### src/rtl/ngv_lcd_bridge_pkg.sv
`default_nettype none
// +--------------------------------------------------------------------------+
// | Package : ngv_pkg                                                        |
// | Purpose : Shared types and helpers for the NGV LCD write bridge:         |
// |           sequencer state encoding, FIFO entry width, clog2 helper.      |
// | Ports   : none (package)                                                 |
// | Rev     : 1.0  initial release                                           |
// +--------------------------------------------------------------------------+
package ngv_pkg;

  typedef enum logic [1:0] {
    IDLE   = 2'd0,
    SETUP  = 2'd1,
    STROBE = 2'd2,
    HOLD   = 2'd3
  } lcd_state_t;

  localparam int HOST_DW = 16;
  // A FIFO entry is {rs, data}.
  localparam int ENTRY_W = HOST_DW + 1;

  // Smallest n with 2**n >= value.
  function automatic int clog2(input int value);
    int result;
    result = 0;
    for (int i = 0; i < 31; i++) begin
      if ((1 << i) < value) result = i + 1;
    end
    return result;
  endfunction

endpackage
`default_nettype wire

### src/rtl/ngv_lcd_bridge_if.sv
`default_nettype none
// +--------------------------------------------------------------------------+
// | Interface : ngv_lcd_bridge_if                                            |
// | Purpose   : Host handshake, sideband and LCD bus signals of the bridge.  |
// | Signals   : in_valid/in_ready/in_rs/in_data  host write handshake        |
// |             sblk/srst -> blk/rst               registered sidebands      |
// |             cs/rs/wr/rd/data                   8080-style LCD bus        |
// |             busy/level                         status                    |
// | Modports  : slave (bridge side), master (host/LCD model side)            |
// | Rev       : 1.0  initial release                                         |
// +--------------------------------------------------------------------------+
interface ngv_lcd_bridge_if #(
  parameter int DW    = 16,
  parameter int BUS_W = 16,
  parameter int DEPTH = 16
);
  import ngv_pkg::*;

  localparam int LW = clog2(DEPTH + 1);

  logic             in_valid;
  logic             in_ready;
  logic             in_rs;
  logic [DW-1:0]    in_data;
  logic             sblk;
  logic             srst;
  logic             blk;
  logic             rst;
  logic             cs;
  logic             rs;
  logic             wr;
  logic             rd;
  logic [BUS_W-1:0] data;
  logic             busy;
  logic [LW-1:0]    level;

  modport slave (
    input  in_valid, in_rs, in_data, sblk, srst,
    output in_ready, blk, rst, cs, rs, wr, rd, data, busy, level
  );

  modport master (
    output in_valid, in_rs, in_data, sblk, srst,
    input  in_ready, blk, rst, cs, rs, wr, rd, data, busy, level
  );

endinterface
`default_nettype wire

### src/rtl/ngv_lcd_bridge_fifo.sv
`default_nettype none
// +--------------------------------------------------------------------------+
// | Module  : ngv_sync_fifo                                                  |
// | Purpose : Single-clock FIFO with registered read data (dout updates only |
// |           on an honoured pop and otherwise holds).                       |
// | Ports   : clk_i, rst_i         clock, synchronous active-high reset      |
// |           push_i, din_i        write request / data (ignored when full)  |
// |           pop_i, dout_o        read request / registered read data       |
// |           full_o, empty_o      status                                    |
// |           level_o              occupancy, 0..DEPTH                       |
// | Rev     : 1.0  initial release                                           |
// +--------------------------------------------------------------------------+
module ngv_sync_fifo
  import ngv_pkg::*;
#(
  parameter int DW    = ENTRY_W,
  parameter int DEPTH = 16
) (
  input  logic                       clk_i,
  input  logic                       rst_i,
  input  logic                       push_i,
  input  logic                       pop_i,
  input  logic [DW-1:0]              din_i,
  output logic [DW-1:0]              dout_o,
  output logic                       full_o,
  output logic                       empty_o,
  output logic [clog2(DEPTH+1)-1:0]  level_o
);

  localparam int AW = clog2(DEPTH);
  localparam int LW = clog2(DEPTH + 1);

  logic [DW-1:0] mem_q [DEPTH];
  logic [AW-1:0] wptr_q;
  logic [AW-1:0] rptr_q;
  logic [LW-1:0] level_q;
  logic [DW-1:0] dout_q;
  logic          do_push;
  logic          do_pop;

  assign full_o  = (level_q == LW'(DEPTH));
  assign empty_o = (level_q == '0);
  assign do_push = push_i && !full_o;
  assign do_pop  = pop_i && !empty_o;
  assign dout_o  = dout_q;
  assign level_o = level_q;

  // Storage carries no reset; only pointers and occupancy define contents.
  always_ff @(posedge clk_i) begin
    if (do_push) mem_q[wptr_q] <= din_i;
  end

  always_ff @(posedge clk_i) begin
    if (rst_i) begin
      wptr_q  <= '0;
      rptr_q  <= '0;
      level_q <= '0;
      dout_q  <= '0;
    end else begin
      if (do_push) wptr_q <= wptr_q + 1'b1;
      if (do_pop) begin
        dout_q <= mem_q[rptr_q];
        rptr_q <= rptr_q + 1'b1;
      end
      case ({do_push, do_pop})
        2'b10:   level_q <= level_q + 1'b1;
        2'b01:   level_q <= level_q - 1'b1;
        default: level_q <= level_q;
      endcase
    end
  end

endmodule
`default_nettype wire

### src/rtl/ngv_lcd_bridge.sv
`default_nettype none
// +--------------------------------------------------------------------------+
// | Module  : ngv_lcd_bridge                                                 |
// | Purpose : Buffered 8080-style LCD write bridge. Host {rs,data} words are |
// |           queued in a FIFO and replayed with programmable setup, strobe  |
// |           and hold timing; optional 16->8 narrowing (high byte first).   |
// | Ports   : pclk, prst   clock, synchronous active-high reset              |
// |           bus          ngv_lcd_bridge_if.slave (host handshake, LCD bus, |
// |                        blk/rst sidebands, busy/level status)             |
// | Rev     : 1.0  initial release                                           |
// +--------------------------------------------------------------------------+
module ngv_lcd_bridge
  import ngv_pkg::*;
#(
  parameter int DW      = HOST_DW,
  parameter int BUS_W   = 16,
  parameter int DEPTH   = 16,
  parameter int T_SETUP = 1,
  parameter int T_WR    = 2,
  parameter int T_HOLD  = 1
) (
  input  logic              pclk,
  input  logic              prst,
  ngv_lcd_bridge_if.slave   bus
);

  localparam int EW   = DW + 1;
  localparam int LW   = clog2(DEPTH + 1);
  localparam int TMAX = (T_SETUP > T_WR) ? ((T_SETUP > T_HOLD) ? T_SETUP : T_HOLD)
                                         : ((T_WR > T_HOLD) ? T_WR : T_HOLD);
  localparam int CW   = clog2(TMAX + 1);

  logic          fifo_push;
  logic          fifo_pop;
  logic          fifo_full;
  logic          fifo_empty;
  logic [LW-1:0] fifo_level;
  logic [EW-1:0] entry;

  lcd_state_t    state_q, state_d;
  logic [CW-1:0] cnt_q, cnt_d;
  logic          hi_done_q, hi_done_d;
  logic          cs_q, cs_d;
  logic          wr_q, wr_d;
  logic          blk_q;
  logic          rst_q;

  assign fifo_push = bus.in_valid && bus.in_ready;

  // The FIFO's registered read port doubles as the entry latch: it only
  // changes on a pop, so rs/data stay stable for the whole beat.
  ngv_sync_fifo #(
    .DW    (EW),
    .DEPTH (DEPTH)
  ) u_fifo (
    .clk_i   (pclk),
    .rst_i   (prst),
    .push_i  (fifo_push),
    .pop_i   (fifo_pop),
    .din_i   ({bus.in_rs, bus.in_data}),
    .dout_o  (entry),
    .full_o  (fifo_full),
    .empty_o (fifo_empty),
    .level_o (fifo_level)
  );

  always_ff @(posedge pclk) begin
    if (prst) begin
      state_q   <= IDLE;
      cnt_q     <= '0;
      hi_done_q <= 1'b0;
      cs_q      <= 1'b1;
      wr_q      <= 1'b1;
      blk_q     <= 1'b0;
      rst_q     <= 1'b0;
    end else begin
      state_q   <= state_d;
      cnt_q     <= cnt_d;
      hi_done_q <= hi_done_d;
      cs_q      <= cs_d;
      wr_q      <= wr_d;
      blk_q     <= bus.sblk;
      rst_q     <= bus.srst;
    end
  end

  always_comb begin
    state_d   = state_q;
    cnt_d     = cnt_q + 1'b1;
    hi_done_d = hi_done_q;
    cs_d      = cs_q;
    wr_d      = wr_q;
    fifo_pop  = 1'b0;
    case (state_q)
      IDLE: begin
        cnt_d = '0;
        if (!fifo_empty) begin
          fifo_pop  = 1'b1;
          state_d   = SETUP;
          cs_d      = 1'b0;
          hi_done_d = 1'b0;
        end
      end
      SETUP: begin
        if (cnt_q == CW'(T_SETUP - 1)) begin
          state_d = STROBE;
          cnt_d   = '0;
          wr_d    = 1'b0;
        end
      end
      STROBE: begin
        if (cnt_q == CW'(T_WR - 1)) begin
          state_d = HOLD;
          cnt_d   = '0;
          wr_d    = 1'b1;
        end
      end
      HOLD: begin
        if (cnt_q == CW'(T_HOLD - 1)) begin
          cnt_d = '0;
          if ((BUS_W == 8) && !hi_done_q) begin
            // Second beat of a narrowed word reuses the latched entry.
            state_d   = SETUP;
            hi_done_d = 1'b1;
          end else if (!fifo_empty) begin
            // Burst: chain straight into the next word with cs kept low.
            fifo_pop  = 1'b1;
            state_d   = SETUP;
            hi_done_d = 1'b0;
          end else begin
            state_d = IDLE;
            cs_d    = 1'b1;
          end
        end
      end
      default: begin
        state_d = IDLE;
        cs_d    = 1'b1;
        wr_d    = 1'b1;
      end
    endcase
  end

  generate
    if (BUS_W == 8) begin : g_bus8
      assign bus.data = hi_done_q ? entry[7:0] : entry[15:8];
    end else begin : g_bus16
      assign bus.data = entry[BUS_W-1:0];
    end
  endgenerate

  assign bus.rs       = entry[DW];
  assign bus.cs       = cs_q;
  assign bus.wr       = wr_q;
  assign bus.rd       = 1'b1;
  assign bus.blk      = blk_q;
  assign bus.rst      = rst_q;
  assign bus.in_ready = !fifo_full && !prst;
  assign bus.busy     = !fifo_empty || (state_q != IDLE);
  assign bus.level    = fifo_level;

endmodule
`default_nettype wire

### src/flat_wrapper.sv
// flat-port wrapper written by rule: the top's interface ports become plain ports
module ngv_lcd_bridge_flat import ngv_pkg::*;
#(
  parameter int DW      = HOST_DW,
  parameter int BUS_W   = 16,
  parameter int DEPTH   = 16,
  parameter int T_SETUP = 1,
  parameter int T_WR    = 2,
  parameter int T_HOLD  = 1
)
  (pclk, prst, bus_in_valid, bus_in_rs, bus_in_data, bus_sblk, bus_srst, bus_in_ready, bus_blk, bus_rst, bus_cs, bus_rs, bus_wr, bus_rd, bus_data, bus_busy, bus_level);
  ngv_lcd_bridge_if #(.DW(DW), .BUS_W(BUS_W), .DEPTH(DEPTH)) bus_i ();
  input  logic pclk;
  input  logic prst;
  input wire logic [$bits(bus_i.in_valid)-1:0] bus_in_valid;
  input wire logic [$bits(bus_i.in_rs)-1:0] bus_in_rs;
  input wire logic [$bits(bus_i.in_data)-1:0] bus_in_data;
  input wire logic [$bits(bus_i.sblk)-1:0] bus_sblk;
  input wire logic [$bits(bus_i.srst)-1:0] bus_srst;
  output wire logic [$bits(bus_i.in_ready)-1:0] bus_in_ready;
  output wire logic [$bits(bus_i.blk)-1:0] bus_blk;
  output wire logic [$bits(bus_i.rst)-1:0] bus_rst;
  output wire logic [$bits(bus_i.cs)-1:0] bus_cs;
  output wire logic [$bits(bus_i.rs)-1:0] bus_rs;
  output wire logic [$bits(bus_i.wr)-1:0] bus_wr;
  output wire logic [$bits(bus_i.rd)-1:0] bus_rd;
  output wire logic [$bits(bus_i.data)-1:0] bus_data;
  output wire logic [$bits(bus_i.busy)-1:0] bus_busy;
  output wire logic [$bits(bus_i.level)-1:0] bus_level;
  assign bus_i.in_valid = bus_in_valid;
  assign bus_i.in_rs = bus_in_rs;
  assign bus_i.in_data = bus_in_data;
  assign bus_i.sblk = bus_sblk;
  assign bus_i.srst = bus_srst;
  assign bus_in_ready = bus_i.in_ready;
  assign bus_blk = bus_i.blk;
  assign bus_rst = bus_i.rst;
  assign bus_cs = bus_i.cs;
  assign bus_rs = bus_i.rs;
  assign bus_wr = bus_i.wr;
  assign bus_rd = bus_i.rd;
  assign bus_data = bus_i.data;
  assign bus_busy = bus_i.busy;
  assign bus_level = bus_i.level;
  ngv_lcd_bridge #(.DW(DW), .BUS_W(BUS_W), .DEPTH(DEPTH), .T_SETUP(T_SETUP), .T_WR(T_WR), .T_HOLD(T_HOLD)) u_core (.pclk(pclk), .prst(prst), .bus(bus_i));
endmodule
### config.mk
export PLATFORM = asap7
export DESIGN_NAME = ngv_lcd_bridge_flat
export DESIGN_NICKNAME = d
export VERILOG_FILES = /design/src/rtl/ngv_lcd_bridge_pkg.sv /design/src/rtl/ngv_lcd_bridge_if.sv /design/src/rtl/ngv_lcd_bridge_fifo.sv /design/src/rtl/ngv_lcd_bridge.sv /design/src/flat_wrapper.sv
export SDC_FILE = /design/constraint.sdc
export NUM_CORES = 1
export LEC_CHECK = 0
export ABC_AREA = 1
export BUFFER_PORTS_ARGS = -buffer_cell BUFx2_ASAP7_75t_R
export CORE_ASPECT_RATIO = 0.8
export CORE_MARGIN = 1
export CORE_UTILIZATION = 50
export CORNER = TC
export CTS_CLUSTER_SIZE = 14
export DETAILED_ROUTE_END_ITERATION = 12
export GPL_TIMING_DRIVEN = 0
export PLACE_DENSITY = 0.68
export SLEW_MARGIN = 20
export SYNTH_ARGS = -nofsm -noshare
export SYNTH_HDL_FRONTEND = slang
export SYNTH_SLANG_ARGS = --single-unit
### constraint.sdc
# times in ps, capacitances in fF
create_clock -name pclk -period 465 [get_ports pclk]
set_clock_uncertainty 10 [all_clocks]
set_input_delay 46.5 -clock pclk [delete_from_list [all_inputs] [get_ports pclk]]
set_output_delay 46.5 -clock pclk [all_outputs]
set_load 2 [all_outputs]
==> results of run 1 <==
synthesized netlist by cell type:
cell / instances
AO221x1: 20
AND2x2: 10
DFFHQNx1: 310
AOI21x1: 72
OR4x1: 3
OA211x2: 8
OA22x2: 10
BUFx2: 87
AOI22x1: 1
BUFx6f: 25
OR3x2: 2
BUFx12f: 1
AND4x1: 2
AOI221x1: 13
AND3x1: 7
NOR2x2: 9
INVx2: 3
FAx1: 1
OA21x2: 118
NOR2x1: 139
INVx1: 160
TIEHIx1: 1
BUFx4f: 3
OR3x1: 25
AOI211x1: 1
NOR3x1: 2
AO21x1: 207
OAI21x1: 157
NAND2x2: 2
NAND2x1: 217
BUFx3: 17
worst min-delay path: stages:
cell     delay [ps]
BUFx2            15
BUFx2            20
BUFx2            20
NAND2x1          12
OAI21x1           8
area by class of cell:
class                           count  area [sq um]
Buffer                            133          12.1
Clock buffer                       27          8.22
Clock inverter                      1         0.350
Fill cell                        2161           185
Inverter                          163          7.17
Multi-Input combinational cell   1026           103
Sequential cell                   310          90.4
Tap cell                          134          3.91
Tie cell                            1        0.0437
Timing Repair Buffer               90          6.58
cells by family after synthesis:
| family | share of synthesized area (%) |
|---|---|
| compound gates | 30.7 |
| simple gates | 17.6 |
| flops | 42.5 |
| buf+inv | 9.06 |
| fa+ha+maj | 0.0961 |
| other cells | 0.0206 |
per-layer routing:
metal	routed length, microns	global-route usage, %	vias to the layer above
M5	93	1.60	2
M1	-	-	5572
M4	763	3.88	99
M3	2450	23.8	1020
M2	2320	35.5	8480
M6	0	0	2
M7	5	0	-
worst min-delay path by stage:
stage | start | end | slack (ps) | cells past startpoint
finish | bus_in_rs | u_core.u_fifo.mem_q[0][16]$_DFFE_PP_ | 6 | 5
global route | bus_in_rs | u_core.u_fifo.mem_q[0][16]$_DFFE_PP_ | 3 | 5
CTS | bus_in_rs | u_core.u_fifo.mem_q[0][16]$_DFFE_PP_ | 3 | 5
detailed placement | u_core.u_fifo.mem_q[8][11]$_DFFE_PP_ | u_core.u_fifo.mem_q[8][11]$_DFFE_PP_ | 41 | 1
global placement | u_core.u_fifo.mem_q[8][11]$_DFFE_PP_ | u_core.u_fifo.mem_q[8][11]$_DFFE_PP_ | 40 | 1
floorplan | u_core.u_fifo.mem_q[8][10]$_DFFE_PP_ | u_core.u_fifo.mem_q[8][10]$_DFFE_PP_ | 39 | 1
per-stage QoR:
stage / cells / total power, uW
after global placement: 1813 / 2020
after detailed placement: 1813 / 2030
final: 1885 / 2690
after floorplan: 1633 / 1830
after global routing: 1885 / 2760
after CTS: 1884 / 2680
power by group through the flow:
stage               registers [uW]  clock network [uW]  logic (uW)
finish                        1080                 670         949
global route                  1080                 693         987
CTS                           1080                 670         939
detailed placement            1100                   0         931
global placement              1100                   0         925
floorplan                     1080                   0         746
flip-flops by register name, indices dropped and copies added (netlist names):
register and cells:
u_core.bus.blk 1, u_core.bus.cs 1, u_core.bus.rst 1, u_core.bus.wr 1, u_core.cnt_q 2, u_core.state_q 2
u_core.u_fifo.dout_o 17, u_core.u_fifo.level_o 5, u_core.u_fifo.mem_q 272, u_core.u_fifo.rptr_q 4, u_core.u_fifo.wptr_q 4
repair_timing:
action	4_1_cts	5_1_grt
setup buffers	0	1
gates resized for setup	0	1
setup endpoints to repair	0	2
hold buffers	43	0
hold endpoints to repair	41	0
==> impl_metrics.py, run 1 <==
metrics = {
    "power": {
        "p_seq_share_pct": 39.9,
        "power.switching_uw": 934,
        "combinationalPowerShare_pct": 35.2,
        "power.density_nw_per_um2": 11600,
        "switching_share_pct": 34.7,
        "vdd_drop_max_mv": 3.58,
        "intPower_uw": 1760,
        "p_leak_uw": 0.218,
        "p_clk_share_pct": 24.8,
    },
    "cts": {
        "clockBufferDepth": 3,
        "clk_pin_slew_ps": 13,
        "cts_tree": "built",
        "numCtsBuffers": 26,
        "cts_sinks": 310,
        "cts_root_buf": "BUFx8",
        "htreeDepth": 1,
        "insertion_delay_ps": 97,
    },
    "drt": {
        "drt-total-wl_microns": 5640,
        "avgRoutedWirePerCell_microns": 2.99,
        "drc": 0,
        "vias": 15200,
        "drtIter0Drc": 260,
        "firstDrtPassIters": 4,
        "via_per_inst": 8.05,
        "antenna_left": 0,
    },
    "yosys": {
        "yosysSeqAreaShare_pct": 42.5,
        "synthTopCellsByArea": "DFFHQNx1 43%, NAND2x1 8.9%, OAI21x1 8.6%, AO21x1 8.5%, NOR2x1 5.7%",
        "syn_nets": 1656,
        "synth_top_area_share_pct": 42.5,
        "synth-seq-cells": 310,
        "ys_warn_count": 1,
        "netlist_area_sq_um": 213,
        "yosysUniqueCellTypes": 31,
        "postSynthCellCount": 1633,
        "synth_area_leader_cell": "DFFHQNx1",
        "syn_avg_cell_area_sq_um": 0.130,
    },
    "sta": {
        "setup-tns-final_ps": 0,
        "worstMarginPinSlew_ps": 102,
        "slew_headroom_pct": 68.0,
        "max_clock_freq_ghz": 2.30,
        "fin_ws_ps": 29.9,
        "post-route-period-util_pct": 93.6,
        "report.final.slew_viol_count": 0,
        "whs_ps": 5.70,
        "grt_setup_unrepaired": "no",
        "min_period_ps": 435,
        "finalHoldViolations": 0,
        "setup_violations": 0,
    },
    "placement": {
        "numPortBuffers": 46,
        "place_congestion": 0.624,
        "pre_cts_ws_ps": 7.49,
        "place_area_sq_um": 220,
        "hpwl_microns": 4080,
    },
    "worst_setup_path": {
        "critical_path_class": "reg -> reg",
        "worst-path-stages": 14,
        "r2r_end": "u_core.u_fifo.level_o[4]$_SDFFE_PP0P_",
        "endpoint_kind": "register",
        "worstSetupStartpoint": "u_core.state_q[1]$_SDFFE_PP0P_",
        "path_max_fanout": 8,
        "rr_startpoint": "u_core.state_q[1]$_SDFFE_PP0P_",
        "cp-endpoint": "u_core.u_fifo.level_o[4]$_SDFFE_PP0P_",
        "rrSetupSlack_ps": 30,
        "slowest_stage": "DFFHQNx1",
        "path_delay_family": "simple AND/OR/NAND/NOR gates",
        "path_buf_inv": 4,
        "r2r_cells": 14,
        "crit_chain": "AND2x2, INVx1, OAI21x1, NAND2x1, INVx2, NAND2x2, INVx2, FAx1, BUFx3, AOI21x1, AOI21x1, NAND2x1, AND2x2, NOR2x1",
        "worstPathArrival_ps": 502,
        "critPathLaunchType": "register",
        "cpPeakStageDelay_ps": 68,
        "cp.required_ps": 532,
    },
    "cells_and_area": {
        "antenna-diode-count": 0,
        "final_common_cell": "DFFHQNx1",
        "finalNetCount": 1774,
        "layout_common_cells": "310 x DFFHQNx1, 216 x NAND2x1, 207 x AO21x1, 176 x BUFx2, 160 x INVx1",
        "fin_area_sq_um": 232,
        "postLayoutCoreUtil_pct": 55.7,
        "drive_gt1_share_pct": 23.6,
        "area.growth.synth_to_final_pct": 8.99,
    },
    "die": {
        "io_pins": 51,
        "die_w_microns": 25.0,
        "initial_core_util_pct": 51.1,
        "rows": 67,
        "core-area_sq_um": 416,
        "die_height_microns": 20.4,
        "die-area_sq_um": 512,
    },
    "worst_hold_path": {
        "min_path_type": "in -> reg",
    },
    "grt": {
        "grt.total_usage_pct": 13.2,
        "grt_pass1_vias": 12700,
        "grt_pass1_wl_microns": 8010,
        "grt_max_degree": 15,
        "grt_overflow_total": 0,
    },
    "status": {
        "status": "completed",
    },
    "run": {
        "maxCapViolations": 0,
    },
}
Power figures use the tool's default switching activity.
==> run 2, diff against run 1 <==
Settings changed: PLACE_DENSITY 0.68 to 0.67, SYNTH_HIERARCHICAL set to 1, SYNTH_MINIMUM_KEEP_SIZE set to 0.
==> impl_metrics.py, run 2 <==
metrics = {
    "drt": {
        "via_per_inst": 7.69,
        "firstDrtPassIters": 4,
        "drt-total-wl_microns": 6920,
        "antenna_left": 0,
        "avgRoutedWirePerCell_microns": 2.89,
        "drc": 0,
        "vias": 18500,
        "drtIter0Drc": 264,
    },
    "sta": {
        "report.final.slew_viol_count": 0,
        "worstMarginPinSlew_ps": 142,
        "max_clock_freq_ghz": 2.20,
        "post-route-period-util_pct": 97.7,
        "setup_violations": 0,
        "setup-tns-final_ps": 0,
        "slew_headroom_pct": 55.7,
        "finalHoldViolations": 0,
        "min_period_ps": 454,
        "fin_ws_ps": 10.9,
    },
    "cts": {
        "clk_pin_slew_ps": 14,
        "clockBufferDepth": 3,
        "cts_tree": "built",
        "cts_sinks": 310,
        "cts_root_buf": "BUFx8",
        "numCtsBuffers": 26,
        "insertion_delay_ps": 97,
        "htreeDepth": 1,
    },
    "die": {
        "core-area_sq_um": 492,
        "rows": 73,
        "die_w_microns": 27.0,
        "io_pins": 51,
        "initial_core_util_pct": 50.8,
        "die_height_microns": 22.0,
        "die-area_sq_um": 593,
    },
    "cells_and_area": {
        "postLayoutCoreUtil_pct": 55.5,
        "drive_gt1_share_pct": 21.3,
        "area.growth.synth_to_final_pct": 9.37,
        "final_common_cell": "NOR2x1",
        "largest_reg_flops": 272,
        "largest_register": "u_core/u_fifo/mem_q",
        "n_fill_cell": 2663,
        "finalNetCount": 2268,
        "antenna-diode-count": 0,
        "layout_common_cells": "461 x NOR2x1, 313 x AOI21x1, 308 x DFFHQNx1, 294 x INVx1, 229 x BUFx2",
    },
    "yosys": {
        "syn_nets": 2118,
        "synth_area_leader_cell": "DFFHQNx1",
        "synth_top_area_share_pct": 36.2,
        "synthTopCellsByArea": "DFFHQNx1 36%, NOR2x1 16%, AOI21x1 15%, AO21x1 5.9%, INVx1 5.2%",
        "synth-seq-cells": 310,
        "async_flop_share_pct": 0,
        "ys.flop_type": "DFFHQNx1",
        "netlist_area_sq_um": 250,
        "yosysSeqAreaShare_pct": 36.2,
        "ys_warn_count": 34,
        "yosysUniqueCellTypes": 33,
        "postSynthCellCount": 2094,
        "syn_avg_cell_area_sq_um": 0.119,
        "synth_common_cells": "463 x NOR2x1, 313 x AOI21x1, 310 x DFFHQNx1, 297 x INVx1, 169 x AO21x1",
        "yosysMostFrequentCell": "NOR2x1",
    },
    "worst_setup_path": {
        "crit_chain": "BUFx12, INVx5, NAND2x2, NAND2x2, OA211x2, OAI21x1, BUFx6f, BUFx12f, NOR2x2, FAx1, INVx1, FAx1, XOR2x2, INVx2, AND3x1, NOR2x1, AOI21x1",
        "worstPathArrival_ps": 522,
        "path_max_fanout": 10,
        "slowest_stage": "DFFHQNx1",
        "endpoint_kind": "register",
        "critical_path_class": "reg -> reg",
        "cpPeakStageDelay_ps": 54,
        "path_delay_family": "buffers and inverters",
        "cp.required_ps": 533,
        "critPathLaunchType": "register",
        "path_buf_inv": 6,
    },
    "grt": {
        "grt_util_m2_pct": 32.7,
        "grt.total_usage_pct": 13.8,
        "m3_usage_pct": 28.0,
        "grt_pass1_vias": 15900,
        "busiest_layer": "M2",
        "grt_overflow_total": 0,
        "use_m4_pct": 4.73,
        "grt_pass1_wl_microns": 9830,
        "grt_max_degree": 16,
    },
    "power": {
        "p_leak_uw": 0.256,
        "vdd_drop_max_mv": 4.09,
        "finalPower_uw": 2820,
        "power.density_nw_per_um2": 10300,
    },
    "status": {
        "status": "completed",
    },
    "placement": {
        "hpwl_microns": 5040,
        "place_congestion": 0.626,
        "numPortBuffers": 49,
        "pre_cts_ws_ps": -33.5,
    },
    "run": {
        "maxCapViolations": 0,
    },
    "worst_hold_path": {
        "min_path_type": "in -> reg",
    },
}
==> run 2: cell types whose count changed after synthesis, moves of 18 or more <==
cell and delta:
NOR2x1 +324, AOI21x1 +241, INVx1 +137, NAND2x1 -106, OAI21x1 -56, AO21x1 -38, BUFx2 +31, OA21x2 -25
OR3x1 -23, AO221x1 -20, NAND2x2 +18
==> run 2: where the power goes <==
part	leakage, uW	internal (uW)	switching (uW)
Sequential	0.0685	995	57.5
Combinational	0.174	420	642
Clock	0.0139	397	306
==> run 2: worst paths after layout <==
path / from / to / slack, ps / cells past startpoint
worst max-delay path: u_core/state_q[0]$_SDFFE_PP0P_ / u_core/u_fifo/level_o[3]$_SDFFE_PP0P_ / 11 / 17
worst min-delay path: bus_in_data[5] / u_core/u_fifo/mem_q[1][5]$_DFFE_PP_ / 5 / 5
worst min register to register: u_core/bus.wr$_SDFFE_PP1P_ / u_core/bus.wr$_SDFFE_PP1P_ / 42 / 1
worst max register to register: u_core/state_q[0]$_SDFFE_PP0P_ / u_core/u_fifo/level_o[3]$_SDFFE_PP0P_ / 11 / 17
==> run 2: area by class of cell <==
| type | count | area (sq um) | share of cell area [%] |
|---|---|---|---|
| multi-input combinational | 1328 | 133 | 48.8 |
| sequential | 310 | 90.4 | 33.1 |
| inverter | 301 | 13.4 | 4.89 |
| buffer | 154 | 13.2 | 4.83 |
| timing repair buffer | 122 | 9.17 | 3.36 |
| clock buffer | 37 | 8.95 | 3.28 |
| tap | 146 | 4.26 | 1.56 |
| clock inverter | 1 | 0.350 | 0.128 |
| tie | 1 | 0.0437 | 0.0160 |
==> run 2: timing repair <==
item | CTS | global route
setup endpoints to repair | 1 | 1
setup buffers | 9 | 10
pin swaps | 1 | 2
gates resized for setup | 1 | 4
hold buffers | 54 | 0
gates cloned | 0 | 0
endpoints found under the hold margin | 97 | 0
==> run 2: worst reg2reg max path, stage by stage, from the launching register on <==
cell and delay (ps):
DFFHQNx1 54, BUFx12 29, INVx5 10, NAND2x2 19, NAND2x2 14, OA211x2 41
OAI21x1 16, BUFx6f 26, BUFx12f 19, NOR2x2 20, FAx1 29, INVx1 26
FAx1 30, XOR2x2 34, INVx2 9, AND3x1 26, NOR2x1 13, AOI21x1 12
==> run 2: metal layers <==
layer,vias to the layer above,routed length (microns)
M1,6851,-
M2,10300,2560
M3,1225,3290
M4,108,947
M5,2,120
M6,0,3
M7,-,0
==> run 2: per-stage QoR <==
step | instance area (sq um) | hold WS [ps] | std cells
after CTS | 272 | 1.02 | 2390
after global placement | 258 | 42.2 | 2289
final | 273 | 4.97 | 2400
after detailed placement | 258 | 42.3 | 2289
after global routing | 273 | 0.346 | 2400
after floorplan | 250 | 31.2 | 2094
==> run 2: logic make-up after synthesis <==
family | count (synthesis) | share of synthesized area [%]
AO/OA/AOI/OAI | 691 | 29.8
XOR/XNOR | 3 | 0.193
adder cells (fa/ha/maj) | 2 | 0.164
buffers and inverters | 455 | 10.5
flip-flops | 310 | 36.2
other | 1 | 0.0175
AND/OR/NAND/NOR | 632 | 23.1
==> run 3, diff against run 2 <==
Settings changed: ABC_AREA 1 to not set, PLACE_DENSITY 0.67 to 0.68.
==> impl_metrics.py, run 3 <==
metrics = {
    "yosys": {
        "netlist_area_sq_um": 209,
        "async_flop_share_pct": 0,
        "synth-seq-cells": 310,
        "synth_area_leader_cell": "DFFHQNx1",
        "postSynthCellCount": 1623,
        "ys.flop_type": "DFFHQNx1",
        "yosysMostFrequentCell": "DFFHQNx1",
        "synth_common_cells": "310 x DFFHQNx1, 239 x AO21x1, 209 x NOR2x1, 198 x NAND2x1, 177 x INVx1",
        "ys_warn_count": 34,
        "yosysSeqAreaShare_pct": 43.2,
        "synth_top_area_share_pct": 43.2,
        "synthTopCellsByArea": "DFFHQNx1 43%, AO21x1 10%, NOR2x1 8.7%, OA211x2 8.6%, NAND2x1 8.3%",
        "yosysUniqueCellTypes": 39,
        "syn_avg_cell_area_sq_um": 0.129,
        "syn_nets": 1647,
    },
    "cts": {
        "clk_pin_slew_ps": 13,
        "numCtsBuffers": 26,
        "htreeDepth": 1,
        "cts_sinks": 310,
        "cts_tree": "built",
        "insertion_delay_ps": 96,
        "clockBufferDepth": 3,
        "cts_root_buf": "BUFx8",
    },
    "sta": {
        "setup_violations": 0,
        "post-route-period-util_pct": 94.8,
        "finalHoldViolations": 0,
        "min_period_ps": 441,
        "whs_ps": 6.23,
        "max_clock_freq_ghz": 2.27,
        "slew_headroom_pct": 70.9,
        "fin_ws_ps": 24.1,
        "report.final.slew_viol_count": 0,
        "grt_setup_unrepaired": "no",
        "worstMarginPinSlew_ps": 93.1,
    },
    "drt": {
        "drt-total-wl_microns": 5120,
        "antenna_left": 0,
        "firstDrtPassIters": 4,
        "vias": 14900,
        "via_per_inst": 7.88,
        "drc": 0,
        "drtIter0Drc": 349,
        "avgRoutedWirePerCell_microns": 2.70,
    },
    "worst_setup_path": {
        "cp.required_ps": 538,
        "critical_path_class": "reg -> reg",
        "path_max_fanout": 6,
        "worstPathArrival_ps": 514,
        "r2r_end": "u_core/u_fifo/level_o[3]$_SDFFE_PP0P_",
        "rr_startpoint": "u_core/u_fifo/level_o[0]$_SDFFE_PP0P_",
        "critPathLaunchType": "register",
        "rrSetupSlack_ps": 24,
        "endpoint_kind": "register",
        "r2r_cells": 15,
    },
    "cells_and_area": {
        "layout_common_cells": "310 x DFFHQNx1, 238 x AO21x1, 209 x NOR2x1, 198 x NAND2x1, 186 x BUFx2",
        "multi_input_area_sq_um": 96.7,
        "antenna-diode-count": 0,
        "finalNetCount": 1783,
        "largest_register": "u_core/u_fifo/mem_q",
        "drive_gt1_share_pct": 32.5,
        "area.growth.synth_to_final_pct": 9.75,
        "largest_reg_flops": 272,
        "final_common_cell": "DFFHQNx1",
        "fin_area_sq_um": 230,
        "final-seq-area_sq_um": 90.4,
        "n_fill_cell": 2155,
    },
    "placement": {
        "place_area_sq_um": 217,
        "place_congestion": 0.628,
        "numPortBuffers": 49,
        "pre_cts_ws_ps": -15.6,
        "hpwl_microns": 3830,
    },
    "worst_hold_path": {
        "min_path_cells": 4,
        "min_from": "bus_in_data[0]",
        "min_path_type": "in -> reg",
        "holdPathEnd": "u_core/u_fifo/mem_q[15][0]$_DFFE_PP_",
    },
    "power": {
        "finalPower_uw": 2550,
        "power.density_nw_per_um2": 11100,
        "vdd_drop_max_mv": 3.53,
        "p_leak_uw": 0.227,
    },
    "run": {
        "maxCapViolations": 0,
    },
    "status": {
        "status": "completed",
    },
    "grt": {
        "grt_max_degree": 20,
        "grt_pass1_wl_microns": 7440,
        "grt_pass1_vias": 12600,
        "grt.total_usage_pct": 12.0,
        "grt_overflow_total": 0,
    },
    "die": {
        "rows": 67,
        "die_height_microns": 20.3,
        "die-area_sq_um": 505,
        "initial_core_util_pct": 50.7,
        "die_w_microns": 24.9,
        "core-area_sq_um": 413,
        "io_pins": 51,
    },
}
==> run 3: changes by cell type after synthesis, sizes merged, moves of 34 or more <==
cell / previous run / this run
AO21: 169 / 246
AOI21: 313 / 3
INV: 301 / 182
NAND2: 131 / 199
NOR2: 468 / 209
OA21: 93 / 53
OA211: 13 / 155
OA33: 0 / 34
OAI21: 101 / 2
==> run 3: worst max path at each step <==
| stage | startpoint | to | slack [ps] | cells past startpoint |
|---|---|---|---|---|
| 2_1_floorplan | u_core/u_fifo/level_o[0]$_SDFFE_PP0P_ | u_core/u_fifo/level_o[3]$_SDFFE_PP0P_ | 29 | 14 |
| 3_3_place_gp | u_core/u_fifo/level_o[0]$_SDFFE_PP0P_ | u_core/u_fifo/level_o[3]$_SDFFE_PP0P_ | -12 | 14 |
| 3_5_place_dp | u_core/u_fifo/level_o[0]$_SDFFE_PP0P_ | u_core/u_fifo/level_o[3]$_SDFFE_PP0P_ | -16 | 14 |
| 4_1_cts | u_core/u_fifo/level_o[3]$_SDFFE_PP0P_ | u_core/u_fifo/level_o[3]$_SDFFE_PP0P_ | 11 | 13 |
| 5_1_grt | u_core/u_fifo/level_o[0]$_SDFFE_PP0P_ | u_core/u_fifo/level_o[3]$_SDFFE_PP0P_ | 5 | 15 |
| 6_report | u_core/u_fifo/level_o[0]$_SDFFE_PP0P_ | u_core/u_fifo/level_o[3]$_SDFFE_PP0P_ | 24 | 15 |
==> run 3: stage by stage <==
step | setup TNS, ps | std cells | utilization (%)
after floorplan | 0 | 1623 | -
after global placement | -13.1 | 1806 | 52.5
after detailed placement | -19.7 | 1806 | 52.5
after CTS | 0 | 1893 | 55.6
after global routing | 0 | 1893 | 55.6
final | 0 | 1893 | 55.6
==> run 3: final cells by class <==
| cell class | instances | area share [%] |
|---|---|---|
| clock buffer | 27 | 3.58 |
| inverter | 182 | 3.53 |
| buffer | 142 | 6.15 |
| tie | 1 | 0.0190 |
| multi-input combinational | 987 | 42.1 |
| timing repair buffer | 109 | 3.48 |
| clock inverter | 1 | 0.152 |
| sequential | 310 | 39.3 |
| tap | 134 | 1.70 |
==> run 3: timing repair <==
| action | 4_1_cts | 5_1_grt |
|---|---|---|
| hold endpoints to repair | 109 | 0 |
| setup endpoints to repair | 1 | 1 |
| setup buffers | 3 | 0 |
| gates cloned | 0 | 0 |
| hold buffers | 57 | 0 |
| resized for setup | 0 | 2 |
==> run 3: logic make-up (layout without fill, tap and decap cells) <==
| group | Yosys count | in the layout | synth area share, % |
|---|---|---|---|
| AOI/OAI and AO/OA | 497 | 497 | 24.6 |
| and+or+nand+nor | 482 | 482 | 21.0 |
| buffers and inverters | 325 | 461 | 10.7 |
| DFF | 310 | 310 | 43.2 |
| xor gates and xnor gates | 6 | 6 | 0.459 |
| adders and majority gates | 2 | 2 | 0.195 |
| other | 1 | 1 | 0.0209 |
==> run 3: power breakdown <==
group,leakage (uW),internal [uW],switching [uW]
Sequential,0.0677,1000,82.8
Combinational,0.146,409,390
Clock,0.0133,376,291
==> run 3: worst max-delay path, cell delays in order (launching register included) <==
cell      delay, ps
DFFHQNx1         56
BUFx3            22
AND4x2           40
AND2x2           25
NOR2x1           11
AND2x2           22
INVx1            19
AO21x2           31
AND2x2           31
FAx1             25
INVx1            25
FAx1             28
INVx1            14
OR3x1            20
AND4x1           32
AO21x1           17
==> run 3: metal layers <==
layer	routed length, microns	part of all wire, %	up-vias	track usage, %
M5	93	1.8	0	1.58
M3	2080	41	1029	20.5
M1	-	-	5653	-
M7	0	0	-	0
M2	2200	43	8156	33.3
M6	0	0	0	0
M4	750	15	88	3.63
